### config.mk
export PLATFORM = ihp-sg13g2
export DESIGN_NAME = maxnet_sequencer
export DESIGN_NICKNAME = d
export VERILOG_FILES = /design/src/rtl/maxnet_sequencer.sv
export SDC_FILE = /design/constraint.sdc
export NUM_CORES = 1
export LEC_CHECK = 0
export BUFFER_PORTS_ARGS = -buffer_cell sg13g2_buf_4
export CORE_MARGIN = 30
export CORE_UTILIZATION = 51
export DETAILED_ROUTE_END_ITERATION = 8
export HOLD_SLACK_MARGIN = 0.03
export PLACE_DENSITY = 0.82
export SETUP_SLACK_MARGIN = 0.2
export SYNTH_ARGS = -nofsm -noshare
export SYNTH_HDL_FRONTEND = slang
export SYNTH_SLANG_ARGS = --single-unit
### constraint.sdc
create_clock -name clk -period 1.4 [get_ports clk]
set_input_delay 0 -clock clk [delete_from_list [all_inputs] [get_ports clk]]
set_output_delay 0 -clock clk [all_outputs]
set_load 0.005 [all_outputs]
### src/rtl/maxnet_sequencer.sv
`default_nettype none
// ============================================================================
// Module   : maxnet_sequencer
// Purpose  : Time-multiplexes a single PU over the 4 neurons of a Maxnet.
//            For each neuron it presents the activation vector and the
//            neuron's weight row, pulses the PU multiplier and adder register
//            enables, then captures the PU result. After all 4 neurons it
//            updates the activations synchronously and repeats until at most
//            one neuron is non-zero or MAX_ITER iterations have run.
// Ports    : clk, rst                  - clock, synchronous active-high reset
//            start                     - begin a competition (IDLE/DONE only)
//            x_in0..3, w_self, w_other - initial activations and weights
//            pu_x0..3, pu_w0..3        - PU operands (activations, weight row)
//            mult_reg_en, add_reg_en   - PU pipeline register enables
//            pu_new_value, pu_zero     - PU result for the current neuron
//            busy, done, winner_idx, no_winner, timeout, iter_count
//                                      - status / result
//            x_out0..3                 - current activations
// Revision : 1.0 - initial release
// ============================================================================
module maxnet_sequencer #(
    parameter int WIDTH    = 5,
    parameter int MAX_ITER = 15
) (
    input  logic             clk,
    input  logic             rst,
    input  logic             start,
    input  logic [WIDTH-1:0] x_in0,
    input  logic [WIDTH-1:0] x_in1,
    input  logic [WIDTH-1:0] x_in2,
    input  logic [WIDTH-1:0] x_in3,
    input  logic [WIDTH-1:0] w_self,
    input  logic [WIDTH-1:0] w_other,
    output logic [WIDTH-1:0] pu_x0,
    output logic [WIDTH-1:0] pu_x1,
    output logic [WIDTH-1:0] pu_x2,
    output logic [WIDTH-1:0] pu_x3,
    output logic [WIDTH-1:0] pu_w0,
    output logic [WIDTH-1:0] pu_w1,
    output logic [WIDTH-1:0] pu_w2,
    output logic [WIDTH-1:0] pu_w3,
    output logic             mult_reg_en,
    output logic             add_reg_en,
    input  logic [WIDTH-1:0] pu_new_value,
    input  logic             pu_zero,
    output logic             busy,
    output logic             done,
    output logic [1:0]       winner_idx,
    output logic             no_winner,
    output logic             timeout,
    output logic [3:0]       iter_count,
    output logic [WIDTH-1:0] x_out0,
    output logic [WIDTH-1:0] x_out1,
    output logic [WIDTH-1:0] x_out2,
    output logic [WIDTH-1:0] x_out3
);

    localparam logic [4:0] c_max_iter = 5'(MAX_ITER);

    typedef enum logic [2:0] {
        S_IDLE  = 3'd0,
        S_LOAD  = 3'd1,
        S_MULT  = 3'd2,
        S_ADD   = 3'd3,
        S_CAP   = 3'd4,
        S_CHECK = 3'd5,
        S_DONE  = 3'd6
    } state_t;

    state_t           r_state;
    state_t           w_next_state;

    logic [WIDTH-1:0] r_a   [4];    // activations used by the current iteration
    logic [WIDTH-1:0] r_nxt [4];    // results collected during the iteration
    logic [3:0]       r_zmask;      // 1 = neuron reported zero this iteration
    logic [1:0]       r_n;          // neuron currently on the PU
    logic [3:0]       r_iter;
    logic [1:0]       r_winner;
    logic             r_no_winner;
    logic             r_timeout;

    logic [2:0]       w_nz_cnt;     // neurons still non-zero
    logic [1:0]       w_first_nz;   // lowest index still non-zero
    logic             w_last_iter;
    logic             w_mult_en;
    logic             w_add_en;
    logic [WIDTH-1:0] w_row [4];

    // ------------------------------------------------------------------
    // Survivor analysis of the just-completed iteration
    // ------------------------------------------------------------------
    always_comb begin
        w_nz_cnt   = 3'd0;
        w_first_nz = 2'd0;
        // Walk downward so the last hit is the lowest index
        for (int i = 3; i >= 0; i--) begin
            if (!r_zmask[i]) begin
                w_nz_cnt   = w_nz_cnt + 3'd1;
                w_first_nz = 2'(i);
            end
        end
    end

    assign w_last_iter = (({1'b0, r_iter} + 5'd1) == c_max_iter);

    // ------------------------------------------------------------------
    // Next-state and enable decode
    // ------------------------------------------------------------------
    always_comb begin
        w_next_state = r_state;
        w_mult_en    = 1'b0;
        w_add_en     = 1'b0;
        case (r_state)
            S_IDLE:  if (start) w_next_state = S_LOAD;
            S_LOAD:  w_next_state = S_MULT;
            S_MULT: begin
                w_mult_en    = 1'b1;
                w_next_state = S_ADD;
            end
            S_ADD: begin
                w_add_en     = 1'b1;
                w_next_state = S_CAP;
            end
            S_CAP:   w_next_state = (r_n == 2'd3) ? S_CHECK : S_MULT;
            S_CHECK: w_next_state = ((w_nz_cnt <= 3'd1) || w_last_iter) ? S_DONE : S_MULT;
            S_DONE:  if (start) w_next_state = S_LOAD;
            default: w_next_state = S_IDLE;
        endcase
    end

    // ------------------------------------------------------------------
    // State and datapath registers
    // ------------------------------------------------------------------
    always_ff @(posedge clk) begin
        if (rst) begin
            r_state     <= S_IDLE;
            for (int i = 0; i < 4; i++) begin
                r_a[i]   <= '0;
                r_nxt[i] <= '0;
            end
            r_zmask     <= 4'd0;
            r_n         <= 2'd0;
            r_iter      <= 4'd0;
            r_winner    <= 2'd0;
            r_no_winner <= 1'b0;
            r_timeout   <= 1'b0;
        end else begin
            r_state <= w_next_state;
            case (r_state)
                S_IDLE, S_DONE: begin
                    if (start) begin
                        r_winner    <= 2'd0;
                        r_no_winner <= 1'b0;
                        r_timeout   <= 1'b0;
                    end
                end
                S_LOAD: begin
                    r_a[0] <= x_in0;
                    r_a[1] <= x_in1;
                    r_a[2] <= x_in2;
                    r_a[3] <= x_in3;
                    r_n    <= 2'd0;
                    r_iter <= 4'd0;
                end
                S_CAP: begin
                    r_nxt[r_n]   <= pu_new_value;
                    r_zmask[r_n] <= pu_zero;
                    r_n          <= r_n + 2'd1;
                end
                S_CHECK: begin
                    // All four neurons were computed from the old r_a
                    for (int i = 0; i < 4; i++) begin
                        r_a[i] <= r_nxt[i];
                    end
                    if ({1'b0, r_iter} < c_max_iter) begin
                        r_iter <= r_iter + 4'd1;
                    end
                    if (w_nz_cnt <= 3'd1) begin
                        r_no_winner <= (w_nz_cnt == 3'd0);
                        r_winner    <= (w_nz_cnt == 3'd0) ? 2'd0 : w_first_nz;
                    end else if (w_last_iter) begin
                        r_timeout <= 1'b1;
                        r_winner  <= 2'd0;
                    end
                end
                default: ;
            endcase
        end
    end

    // ------------------------------------------------------------------
    // Weight row for the neuron on the PU: diagonal gets w_self
    // ------------------------------------------------------------------
    for (genvar j = 0; j < 4; j++) begin : g_row
        assign w_row[j] = (r_n == 2'(j)) ? w_self : w_other;
    end

    assign pu_w0       = w_row[0];
    assign pu_w1       = w_row[1];
    assign pu_w2       = w_row[2];
    assign pu_w3       = w_row[3];

    assign pu_x0       = r_a[0];
    assign pu_x1       = r_a[1];
    assign pu_x2       = r_a[2];
    assign pu_x3       = r_a[3];
    assign x_out0      = r_a[0];
    assign x_out1      = r_a[1];
    assign x_out2      = r_a[2];
    assign x_out3      = r_a[3];

    assign mult_reg_en = w_mult_en;
    assign add_reg_en  = w_add_en;
    assign busy        = (r_state != S_IDLE) && (r_state != S_DONE);
    assign done        = (r_state == S_DONE);
    assign winner_idx  = r_winner;
    assign no_winner   = r_no_winner;
    assign timeout     = r_timeout;
    assign iter_count  = r_iter;

endmodule
`default_nettype wire
==> results of run 1 <==
sequential cells by signal, summed over array words and instances (netlist names):
| register | count |
|---|---|
| r_state | 3 |
| r_zmask | 4 |
| r_n | 2 |
| r_nxt | 20 |
| winner_idx | 2 |
| timeout | 1 |
| r_a | 20 |
| iter_count | 4 |
| no_winner | 1 |
Yosys cell counts (all sizes together):
cell,number,area share (%)
a221oi,1,0.25
a21o,3,0.65
nand3,4,0.62
mux2,64,20
xnor2,2,0.49
nor2,50,6.2
xor2,1,0.25
o21ai,9,1.4
and2,29,4.5
nor4,1,0.18
a21oi,14,2.2
or2,2,0.31
nor2b,3,0.46
nand4,1,0.18
a22oi,1,0.18
dfrbpq,57,47
inv,4,0.37
nand2b,8,1.2
and4,1,0.25
buf,42,6.4
nand3b,3,0.65
nor3,27,4.5
tiehi,1,0.12
and3,2,0.43
nand2,9,1.1
cell families (layout without fill, tap and decap cells):
family | after synthesis | count (layout) | share of synthesized area, %
AO/OA/AOI/OAI | 28 | 28 | 4.62
XOR/XNOR | 3 | 3 | 0.739
buffers and inverters | 46 | 198 | 6.81
flip-flops | 57 | 57 | 47.4
multiplexers | 64 | 64 | 19.7
other | 1 | 57 | 0.123
AND/OR/NAND/NOR | 140 | 140 | 20.6
critical path, delay by kind of cell, from the launching register on:
kind | cells | cell delay (ns)
DFF | 1 | 0.26
muxes | 1 | 0.23
and+or+nand+nor | 3 | 0.56
cells in the final DEF (no fill, tap or decap), drive strengths merged:
| cell | instances |
|---|---|
| nand3 | 4 |
| xnor2 | 2 |
| nor2 | 50 |
| o21ai | 9 |
| mux2 | 64 |
| a221oi | 1 |
| nor2b | 3 |
| a22oi | 1 |
| nand2 | 9 |
| dlygate4sd3 | 28 |
| xor2 | 1 |
| dfrbpq | 57 |
| nor4 | 1 |
| and4 | 1 |
| nor3 | 27 |
| tiehi | 57 |
| nand3b | 3 |
| nand4 | 1 |
| buf | 159 |
| a21oi | 14 |
| and3 | 2 |
| inv | 11 |
| a21o | 3 |
| or2 | 2 |
| and2 | 29 |
| nand2b | 8 |
power by group through the flow:
stage	Combinational (W)	Clock [W]	Sequential [W]
after global placement	0.000484	0	0.00234
after CTS	0.000546	0.00138	0.00232
final	0.000541	0.00135	0.00232
after floorplan	0.000221	0	0.00233
after global routing	0.000594	0.00145	0.00233
after detailed placement	0.000492	0	0.00234
worst max path at each step:
stage / end / slack, ns / cells after the start
floorplan: r_zmask[1] / 0.43 / 5
global placement: r_a[2][3] / 0.28 / 5
global route: r_nxt[1][4] / 0.16 / 4
detailed placement: r_a[2][3] / 0.27 / 5
CTS: pu_w1[4] / 0.22 / 4
finish: r_nxt[1][2] / 0.25 / 4
area by class of cell:
type	count	area, um2
inverter	4	21.8
timing repair buffer	170	2320
fill	478	2650
clock inverter	7	38.1
clock buffer	17	392
sequential	57	2790
multi-input combinational	235	2710
tie	57	414
what timing repair did:
action	in CTS	in global routing
setup endpoints to repair	20	22
endpoints found under the hold margin	48	0
hold buffers	28	0
resized for setup	5	9
pin swaps	0	1
setup buffers	0	3
per-stage QoR:
step	cells	util, %	total power (W)	instance area, um2
after floorplan	395	-	0.00255	6300
after global placement	492	68.2	0.00282	7730
after detailed placement	492	68.2	0.00283	7730
after CTS	544	76.2	0.00425	8630
after global routing	547	76.6	0.00437	8680
final	547	76.6	0.00422	8680
routing by layer:
metal	GRT usage, %	part of all wire [%]	vias up
Metal5	0	0	-
Metal1	-	-	1525
Metal2	17.3	55	1253
Metal3	10.7	43	35
Metal4	0.127	1.7	0
==> impl_metrics.yaml, run 1 <==
status:
  result_of_the_run: "complete, but fails checks"
  violations: "max-fanout violations"
detailed_routing:
  postRouteAntennaNets: 0
  route.layer.metal2.wl_um: 7870
  dr.first_iter.drc_count: 135
  total_via_count_in_the_routed_design: 2813
  wire_per_inst_um: 26.0
  route.detailed.vias_per_inst: 5.14
  detailroute.wirelength.metal4_um: 245
  first_pass_iters: 4
  overall_routed_net_length_um: 14200
  routed-wl-metal3_um: 6120
  drc: 0
critical_path:
  cpPeakStageDelay_ns: 0.28
  critPathArrivalTime_ns: 1.37
  worst_path_required_ns: 1.61
  timing.reg2reg.setup_slack_ns: 0.25
  slowest_cell_on_the_critical_path: "sg13g2_nor3_2"
  cp-end-kind: "flop"
  ff2ff_path_depth: 4
  worstReg2RegEnd: "r_nxt[1][2]"
  criticalPathCategory: "flop to flop"
  cp_cell_sequence: "nand3b_1 -> nor3_2 -> mux2_1 -> and2_1"
  critical_path.max_fanout: 8
  worst_r2r_startpoint: "r_state[2]"
  cp-start-kind: "flop"
  setup.worst_path.start: "r_state[2]"
worst_hold_path:
  timing.hold.worst_path_depth: 3
  hold_path_class: "primary input to primary output"
  min_to: "pu_w3[1]"
  worst_hold_startpoint: "w_other[1]"
pwr:
  power.density_cell_area_nw_per_um2: 486
  p_sw_share_pct: 17.4
  internal_power_w: 0.00348
  p_switching_w: 0.000735
  fraction_of_power_consumed_by_combinational_cells_pct: 12.8
  power_leakage_nw: 243
  power.clock.fraction_pct: 32.1
  maximum_ir_drop_on_the_vdd_rail_mv: 6.59
  sequentialPowerShare_pct: 55.1
cells_and_area:
  layout-area-overhead-vs-synth_pct: 47.4
  drive_above_1_share_pct: 26.7
  num_antenna_cells: 0
  final_nets: 581
sta:
  grt_setup_unrepaired: "no"
  worst_clock_skew_ns: 0.00709
  timing.max_slew.rel_slack_pct: 88.6
  slew_viol_final: 0
  max_slew.worst_pin.slew_ns: 0.286
  max_freq_mhz: 868
  final_min_period_over_clock_period_pct: 82.3
  setup_viol: 0
  hold_viol: 0
  hold_slack_ns: 0.247
  fin_setup_tns_ns: 0
  final.min_clock_period_ns: 1.15
  drv_fanout: 1
  setup_ws_ns: 0.247
die:
  num_rows: 28
  design.core.area_um2: 11300
  initial_utilization_pct: 52.0
  die_width_um: 167
  nWellTaps: 0
  i_o_pin_count: 111
  floorplan.die.height_um: 167
  die_area_um2: 28000
clock_tree:
  cts_max_level: 4
  clkLatencyLatePin_ns: 0.33
  cts_made_buffers: 17
  cts_tree: "built"
  clock_sinks: 57
  maximum_buffer_depth_of_the_clock_tree: 2
  path_clk_slew_ns: 0.03
  cts_root_buffer: "sg13g2_buf_4"
synth:
  postSynthCellCount: 339
  ys_ff_latch: 57
  synth_seq_area_share_pct: 47.4
  summed_instance_area_of_the_synthesized_netlist_um2: 5890
  syn-mean-instance-area_um2: 17.4
  yosysUniqueCellTypes: 29
  yosysWarnings: 1
global_route:
  antenna_found_initial: 0
  grt_first_pass_wirelength_um: 21300
  number_of_global_route_vias_before_repair: 2995
  globalRoute.totalOverflow: 0
  grt_max_degree: 17
  global_route.usage.total_pct: 6.85
placed_design:
  io_buffers: 110
  globalplace.congestion: 0.578
  place_ws_ns: 0.268
  detailed_place_hpwl_um: 11200
flow_run:
  cap_violations: 0
No activity file was read; power rests on OpenSTA's default activity.
==> inputs of run 2 (changes only) <==
--- a/config.mk
+++ b/config.mk
@@ -7,10 +7,10 @@
 export LEC_CHECK = 0
 export BUFFER_PORTS_ARGS = -buffer_cell sg13g2_buf_4
 export CORE_MARGIN = 30
-export CORE_UTILIZATION = 51
+export CORE_UTILIZATION = 48
 export DETAILED_ROUTE_END_ITERATION = 8
 export HOLD_SLACK_MARGIN = 0.03
-export PLACE_DENSITY = 0.82
+export PLACE_DENSITY = 0.81
 export SETUP_SLACK_MARGIN = 0.2
 export SYNTH_ARGS = -nofsm -noshare
 export SYNTH_HDL_FRONTEND = slang
==> constraint.sdc (replaced) <==
create_clock -name clk -period 0.9 [get_ports clk]
set_input_delay 0 -clock clk [delete_from_list [all_inputs] [get_ports clk]]
set_output_delay 0 -clock clk [all_outputs]
set_load 0.005 [all_outputs]
==> run 2 against run 1 <==
  * The run ends with max-fanout violations, negative setup slack unresolved
  * Global-route usage is 1.6 points higher
  * Combinational power is 140% higher
  * Sequential power is 57% higher
  * First-iteration DRC count grew to 2.6 times the previous value
  * Critical path depth is 2 higher
  * Clock skew is 0.00064 ns higher
  * Non-clock buffer count is 84 higher
  * Clock-buffer cell count is 7 higher
  * Clock power is 76% higher
  * Final area is 21% higher
  * Largest cell class is now buffers
==> impl_metrics.yaml, run 2 (synthesis gave the netlist of run 1 again) <==
status:
  result_of_the_run: "complete, but fails checks"
  violations: "max-fanout violations, negative setup slack"
critical_path:
  worst-path-buf-inv: 2
  setup.worst_path.start: "r_n[1]"
  cp-endpoint: "r_nxt[1][4]"
  worst_path_dominant_cell_family: "simple AND/OR/NAND/NOR gates"
  cpPeakStageDelay_ns: 0.21
  timing.reg2reg.setup_slack_ns: -0.29
  worst_path_required_ns: 1.12
  worstReg2RegEnd: "r_nxt[1][4]"
  crit_path_top_cell_by_count: "sg13g2_buf_8"
  critPathArrivalTime_ns: 1.42
  critical_path_depth: 6
  cp_cell_sequence: "buf_8 -> nand3b_1 -> nor3_2 -> buf_8 -> mux2_1 -> and2_1"
  criticalPathCategory: "flop to flop"
  cp-end-kind: "flop"
  cp-start-kind: "flop"
  critical_path.max_fanout: 5
  worst_r2r_startpoint: "r_n[1]"
  ff2ff_path_depth: 6
  slowest_cell_on_the_critical_path: "sg13g2_dfrbpq_2"
pwr:
  power.density_cell_area_nw_per_um2: 697
  maximum_ir_drop_on_the_vdd_rail_mv: 14.4
  power_leakage_nw: 237
die:
  i_o_pin_count: 111
  floorplan.die.height_um: 171
  die_area_um2: 29200
  die_width_um: 171
  design.core.area_um2: 12100
  num_rows: 29
  nWellTaps: 0
  initial_utilization_pct: 48.7
sta:
  slew_viol_final: 0
  hold_viol: 0
  fin_setup_tns_ns: -12.19
  timing.max_slew.rel_slack_pct: 89.0
  final.min_clock_period_ns: 1.19
  grt_setup_unrepaired: "yes"
  drv_fanout: 1
  final_min_period_over_clock_period_pct: 133
  worst_clock_skew_ns: 0.00773
  max_slew.worst_pin.slew_ns: 0.275
  setup_ws_ns: -0.294
  setup_viol: 81
  max_freq_mhz: 837
global_route:
  grt_util_metal2_pct: 23.5
  use_metal4_pct: 0.263
  grt-busiest-layer: "Metal2"
  grt_max_degree: 17
  global_route.usage.total_pct: 8.46
  antenna_found_initial: 0
  global_route.usage.metal3_pct: 11.5
  globalRoute.totalOverflow: 0
  number_of_global_route_vias_before_repair: 3478
  grt_first_pass_wirelength_um: 26800
worst_hold_path:
  timing.hold.worst_path_depth: 3
  hold_path_class: "primary input to flop"
cells_and_area:
  layout.cells.most_common: "sg13g2_buf_4"
  final_nets: 665
  num_antenna_cells: 0
  commonest_cells_after_routing_fill_and_taps_aside: "sg13g2_buf_4, sg13g2_buf_1, sg13g2_mux2_1, sg13g2_tiehi, sg13g2_buf_8"
  finalInstanceArea_um2: 10500
  drive_above_1_share_pct: 43.6
  layout-area-overhead-vs-synth_pct: 78.3
  largest_registers: "r_a: 20 flops, r_nxt: 20 flops"
  finalCoreUtilization_pct: 86.8
  final_cell_count_no_fill: 638
clock_tree:
  clock_sinks: 57
  cts_root_buffer: "sg13g2_buf_4"
  maximum_buffer_depth_of_the_clock_tree: 2
  cts_made_buffers: 17
  cts_max_level: 4
  path_clk_slew_ns: 0.04
  clkLatencyLatePin_ns: 0.34
  cts_tree: "built"
detailed_routing:
  drc: 0
  route.detailed.vias_per_inst: 5.96
  overall_routed_net_length_um: 21700
  postRouteAntennaNets: 0
  total_via_count_in_the_routed_design: 3802
  dr.first_iter.drc_count: 354
  wire_per_inst_um: 34.0
  first_pass_iters: 4
placed_design:
  placement.cell_area_um2: 8120
  globalplace.congestion: 0.546
  place_ws_ns: -0.0837
  placed_cells_incl_taps: 528
  io_buffers: 110
  detailed_place_hpwl_um: 11600
flow_run:
  cap_violations: 0
==> run 2: changes by cell type in the layout (fill, tap and decap cells not counted), moves of 7 or more <==
cell	change
sg13g2_buf_8	+38
sg13g2_dfrbpq_1	-24
sg13g2_nor3_2	+17
sg13g2_buf_1	+47
sg13g2_nor2_1	-34
sg13g2_nor3_1	-17
sg13g2_nor2_2	+34
sg13g2_a21oi_2	+7
sg13g2_a21oi_1	-7
sg13g2_dfrbpq_2	+24
==> run 2: metal layers <==
| metal | share of wire [%] | wire (um) |
|---|---|---|
| Metal5 | 0.13 | 29 |
| Metal4 | 9.8 | 2130 |
| Metal3 | 36 | 7770 |
| Metal2 | 54 | 11800 |
==> run 2: power by group <==
part	switching [W]	internal, W
combinational	0.000521	0.000789
clock	0.000921	0.00145
sequential	0.0000673	0.00357
total	0.00151	0.00581
==> run 2: worst min-delay path by stage <==
stage | startpoint | to
after detailed placement | rst | r_a[3][0]
final | rst | r_state[2]
after CTS | rst | r_state[2]
after global routing | rst | r_state[2]
after floorplan | w_self[0] | pu_w0[0]
after global placement | rst | r_a[3][0]
==> run 2: layout make-up <==
cell class / instances / area, um2
timing repair buffer: 254 / 3720
multi-input combinational: 235 / 3020
sequential: 57 / 2840
fill: 317 / 1600
clock buffer: 24 / 443
tie: 57 / 414
clock inverter: 7 / 38.1
inverter: 4 / 27.2
==> run 2: repair_timing <==
item                                   in CTS  in global routing
setup endpoints to repair                  85                111
gates resized for setup                    99                 69
endpoints found under the hold margin      50                  0
setup buffers                              34                 16
gates cloned                                0                  0
hold buffers                               29                  0
pin swaps                                  34                 24
==> run 2: metrics by stage <==
stage	power (W)	hold slack, ns
after detailed placement	0.00445	0.185
after global placement	0.00443	0.180
after floorplan	0.00401	0.0791
after CTS	0.00703	0.0447
after global routing	0.00753	0.0945
final	0.00732	0.0956
==> run 2: worst reg2reg max path, stage delays in order, from the launching register on <==
cell,delay (ns)
sg13g2_dfrbpq_2,0.21
sg13g2_buf_8,0.08
sg13g2_nand3b_1,0.17
sg13g2_nor3_2,0.21
sg13g2_buf_8,0.14
sg13g2_mux2_1,0.17
sg13g2_and2_1,0.09
==> inputs of run 3 (changes only) <==
--- a/config.mk
+++ b/config.mk
@@ -7,10 +7,10 @@
 export LEC_CHECK = 0
 export BUFFER_PORTS_ARGS = -buffer_cell sg13g2_buf_4
 export CORE_MARGIN = 30
-export CORE_UTILIZATION = 48
+export CORE_UTILIZATION = 55
 export DETAILED_ROUTE_END_ITERATION = 8
 export HOLD_SLACK_MARGIN = 0.03
-export PLACE_DENSITY = 0.81
+export PLACE_DENSITY = 0.87
 export SETUP_SLACK_MARGIN = 0.2
 export SYNTH_ARGS = -nofsm -noshare
 export SYNTH_HDL_FRONTEND = slang
==> constraint.sdc (replaced) <==
create_clock -name clk -period 1.55 [get_ports clk]
set_input_delay 0 -clock clk [delete_from_list [all_inputs] [get_ports clk]]
set_output_delay 0 -clock clk [all_outputs]
set_load 0.005 [all_outputs]
==> run 3 against run 2 <==
  * The flow finishes with violations (max-fanout violations)
  * Clock power shrank 48%
  * Largest power group unchanged
  * Critical path depth is 2 lower
  * Flip-flop and latch count unchanged
  * Final area decreased by 18%
  * Global-route usage fell by 0.87 points
  * First-iteration DRC count is 60% lower
  * Critical endpoint is now pu_w1[1]
==> impl_metrics.yaml, run 3 (synthesis gave the netlist of run 1 again) <==
detailed_routing:
  wire_per_inst_um: 27.1
  overall_routed_net_length_um: 14600
  postRouteAntennaNets: 0
  dr.first_iter.drc_count: 141
  route.detailed.vias_per_inst: 5.39
  detailroute.wirelength.metal4_um: 267
  route.layer.metal2.wl_um: 8310
  drc: 0
  routed-wl-metal3_um: 6040
  first_pass_iters: 4
  total_via_count_in_the_routed_design: 2909
sta:
  hold_viol: 0
  setup_viol: 0
  max_freq_mhz: 806
  timing.max_slew.rel_slack_pct: 84.9
  final.min_clock_period_ns: 1.24
  max_slew.worst_pin.slew_ns: 0.379
  final_min_period_over_clock_period_pct: 80.0
  slew_viol_final: 0
  fin_setup_tns_ns: 0
  grt_setup_unrepaired: "no"
  drv_fanout: 1
  worst_clock_skew_ns: 0.00408
global_route:
  grt_max_degree: 17
  grt_first_pass_wirelength_um: 22000
  globalRoute.totalOverflow: 0
  global_route.usage.total_pct: 7.59
  number_of_global_route_vias_before_repair: 3013
  antenna_found_initial: 0
clock_tree:
  cts_max_level: 4
  path_clk_slew_ns: 0.03
  post-cts-setup-buffer-count: 0
  clkLatencyLatePin_ns: 0.34
  maximum_buffer_depth_of_the_clock_tree: 2
  cts_tree: "built"
  cts_made_buffers: 17
  cts_root_buffer: "sg13g2_buf_4"
  clock_sinks: 57
status:
  violations: "max-fanout violations"
  result_of_the_run: "complete, but fails checks"
cells_and_area:
  largest_registers: "r_a: 20 flops, r_nxt: 20 flops"
  num_antenna_cells: 0
  final_nets: 574
  finalInstanceArea_um2: 8610
  drive_above_1_share_pct: 25.0
  layout.cells.most_common: "sg13g2_buf_4"
  layout-area-overhead-vs-synth_pct: 46.2
  commonest_cells_after_routing_fill_and_taps_aside: "sg13g2_buf_4, sg13g2_mux2_1, sg13g2_dfrbpq_1, sg13g2_tiehi, sg13g2_nor2_1"
  final_layout_fill_cell_count: 389
die:
  nWellTaps: 0
  i_o_pin_count: 111
  design.core.area_um2: 10500
  die_area_um2: 26700
  floorplan.die.height_um: 163
  die_width_um: 163
  num_rows: 27
  initial_utilization_pct: 55.9
critical_path:
  critical_path.max_fanout: 6
  worst_path_required_ns: 1.55
  cpPeakStageDelay_ns: 0.24
  cp-end-kind: "primary output"
  criticalPathCategory: "flop to primary output"
  cp-start-kind: "flop"
  critPathArrivalTime_ns: 1.24
  cp_cell_sequence: "buf_1 -> nand2b_1 -> mux2_1 -> buf_4"
  slowest_cell_on_the_critical_path: "sg13g2_dfrbpq_1"
pwr:
  power_leakage_nw: 201
  maximum_ir_drop_on_the_vdd_rail_mv: 5.57
  power.density_cell_area_nw_per_um2: 444
worst_hold_path:
  hold_path_class: "primary input to flop"
flow_run:
  cap_violations: 0
placed_design:
  placement.cell_area_um2: 7710
  io_buffers: 110
  globalplace.congestion: 0.543
  detailed_place_hpwl_um: 11500
[run 3: cell types whose count changed in the layout (fill, tap and decap cells not counted), sizes merged]
| cell | previous run | this run |
|---|---|---|
| buf | 249 | 152 |
| dlygate4sd3 | 29 | 28 |
[run 3: what timing repair did]
action / 4_1_cts / 5_1_grt
endpoints found under the hold margin: 51 / 0
hold buffers: 28 / 0
setup endpoints to repair: 0 / 11
resized for setup: 0 / 3
[run 3: routing by layer]
metal,global-route usage (%),share of wire [%],vias to the layer above
Metal1,-,-,1518
Metal2,20.2,57,1333
Metal3,11.2,41,56
Metal4,0,1.8,2
Metal5,0,0.075,-
[run 3: per-stage QoR]
step / setup slack, ns / total power [W] / utilization, % / cells / hold WS [ns]
after floorplan: 0.578 / 0.00230 / - / 395 / 0.0791
after global placement: 0.387 / 0.00255 / 73.2 / 488 / 0.178
after detailed placement: 0.376 / 0.00256 / 73.2 / 488 / 0.182
after CTS: 0.242 / 0.00384 / 81.7 / 540 / 0.203
after global routing: 0.222 / 0.00396 / 81.7 / 540 / 0.189
final: 0.309 / 0.00383 / 81.7 / 540 / 0.210
[run 3: final timing paths]
check | slack [ns] | depth (start not counted) | end | startpoint
max | 0.31 | 4 | pu_w1[1] | r_n[0]
min | 0.21 | 3 | r_a[2][0] | rst
max reg2reg | 0.35 | 5 | r_a[3][1] | r_state[2]
min reg2reg | 0.29 | 2 | timeout | timeout
[run 3: power breakdown]
group	internal (W)	switching, W
clock	0.000790	0.000440
combinational	0.000294	0.000200
sequential	0.00206	0.0000369
total	0.00315	0.000676
[run 3: cell type report]
| class | instances | area, um2 | share of cell area [%] |
|---|---|---|---|
| clock inverter | 7 | 38.1 | 0.443 |
| clock buffer | 17 | 392 | 4.55 |
| inverter | 4 | 21.8 | 0.253 |
| sequential | 57 | 2790 | 32.4 |
| tie | 57 | 414 | 4.81 |
| timing repair buffer | 163 | 2260 | 26.2 |
| multi-input combinational | 235 | 2700 | 31.3 |
[run 3: worst max-delay path, delay by kind of cell, from the launching register on]
kind          cells  cell delay, ns
buf+inv           2            0.25
flops             1            0.24
mux               1            0.19
simple gates      1            0.21
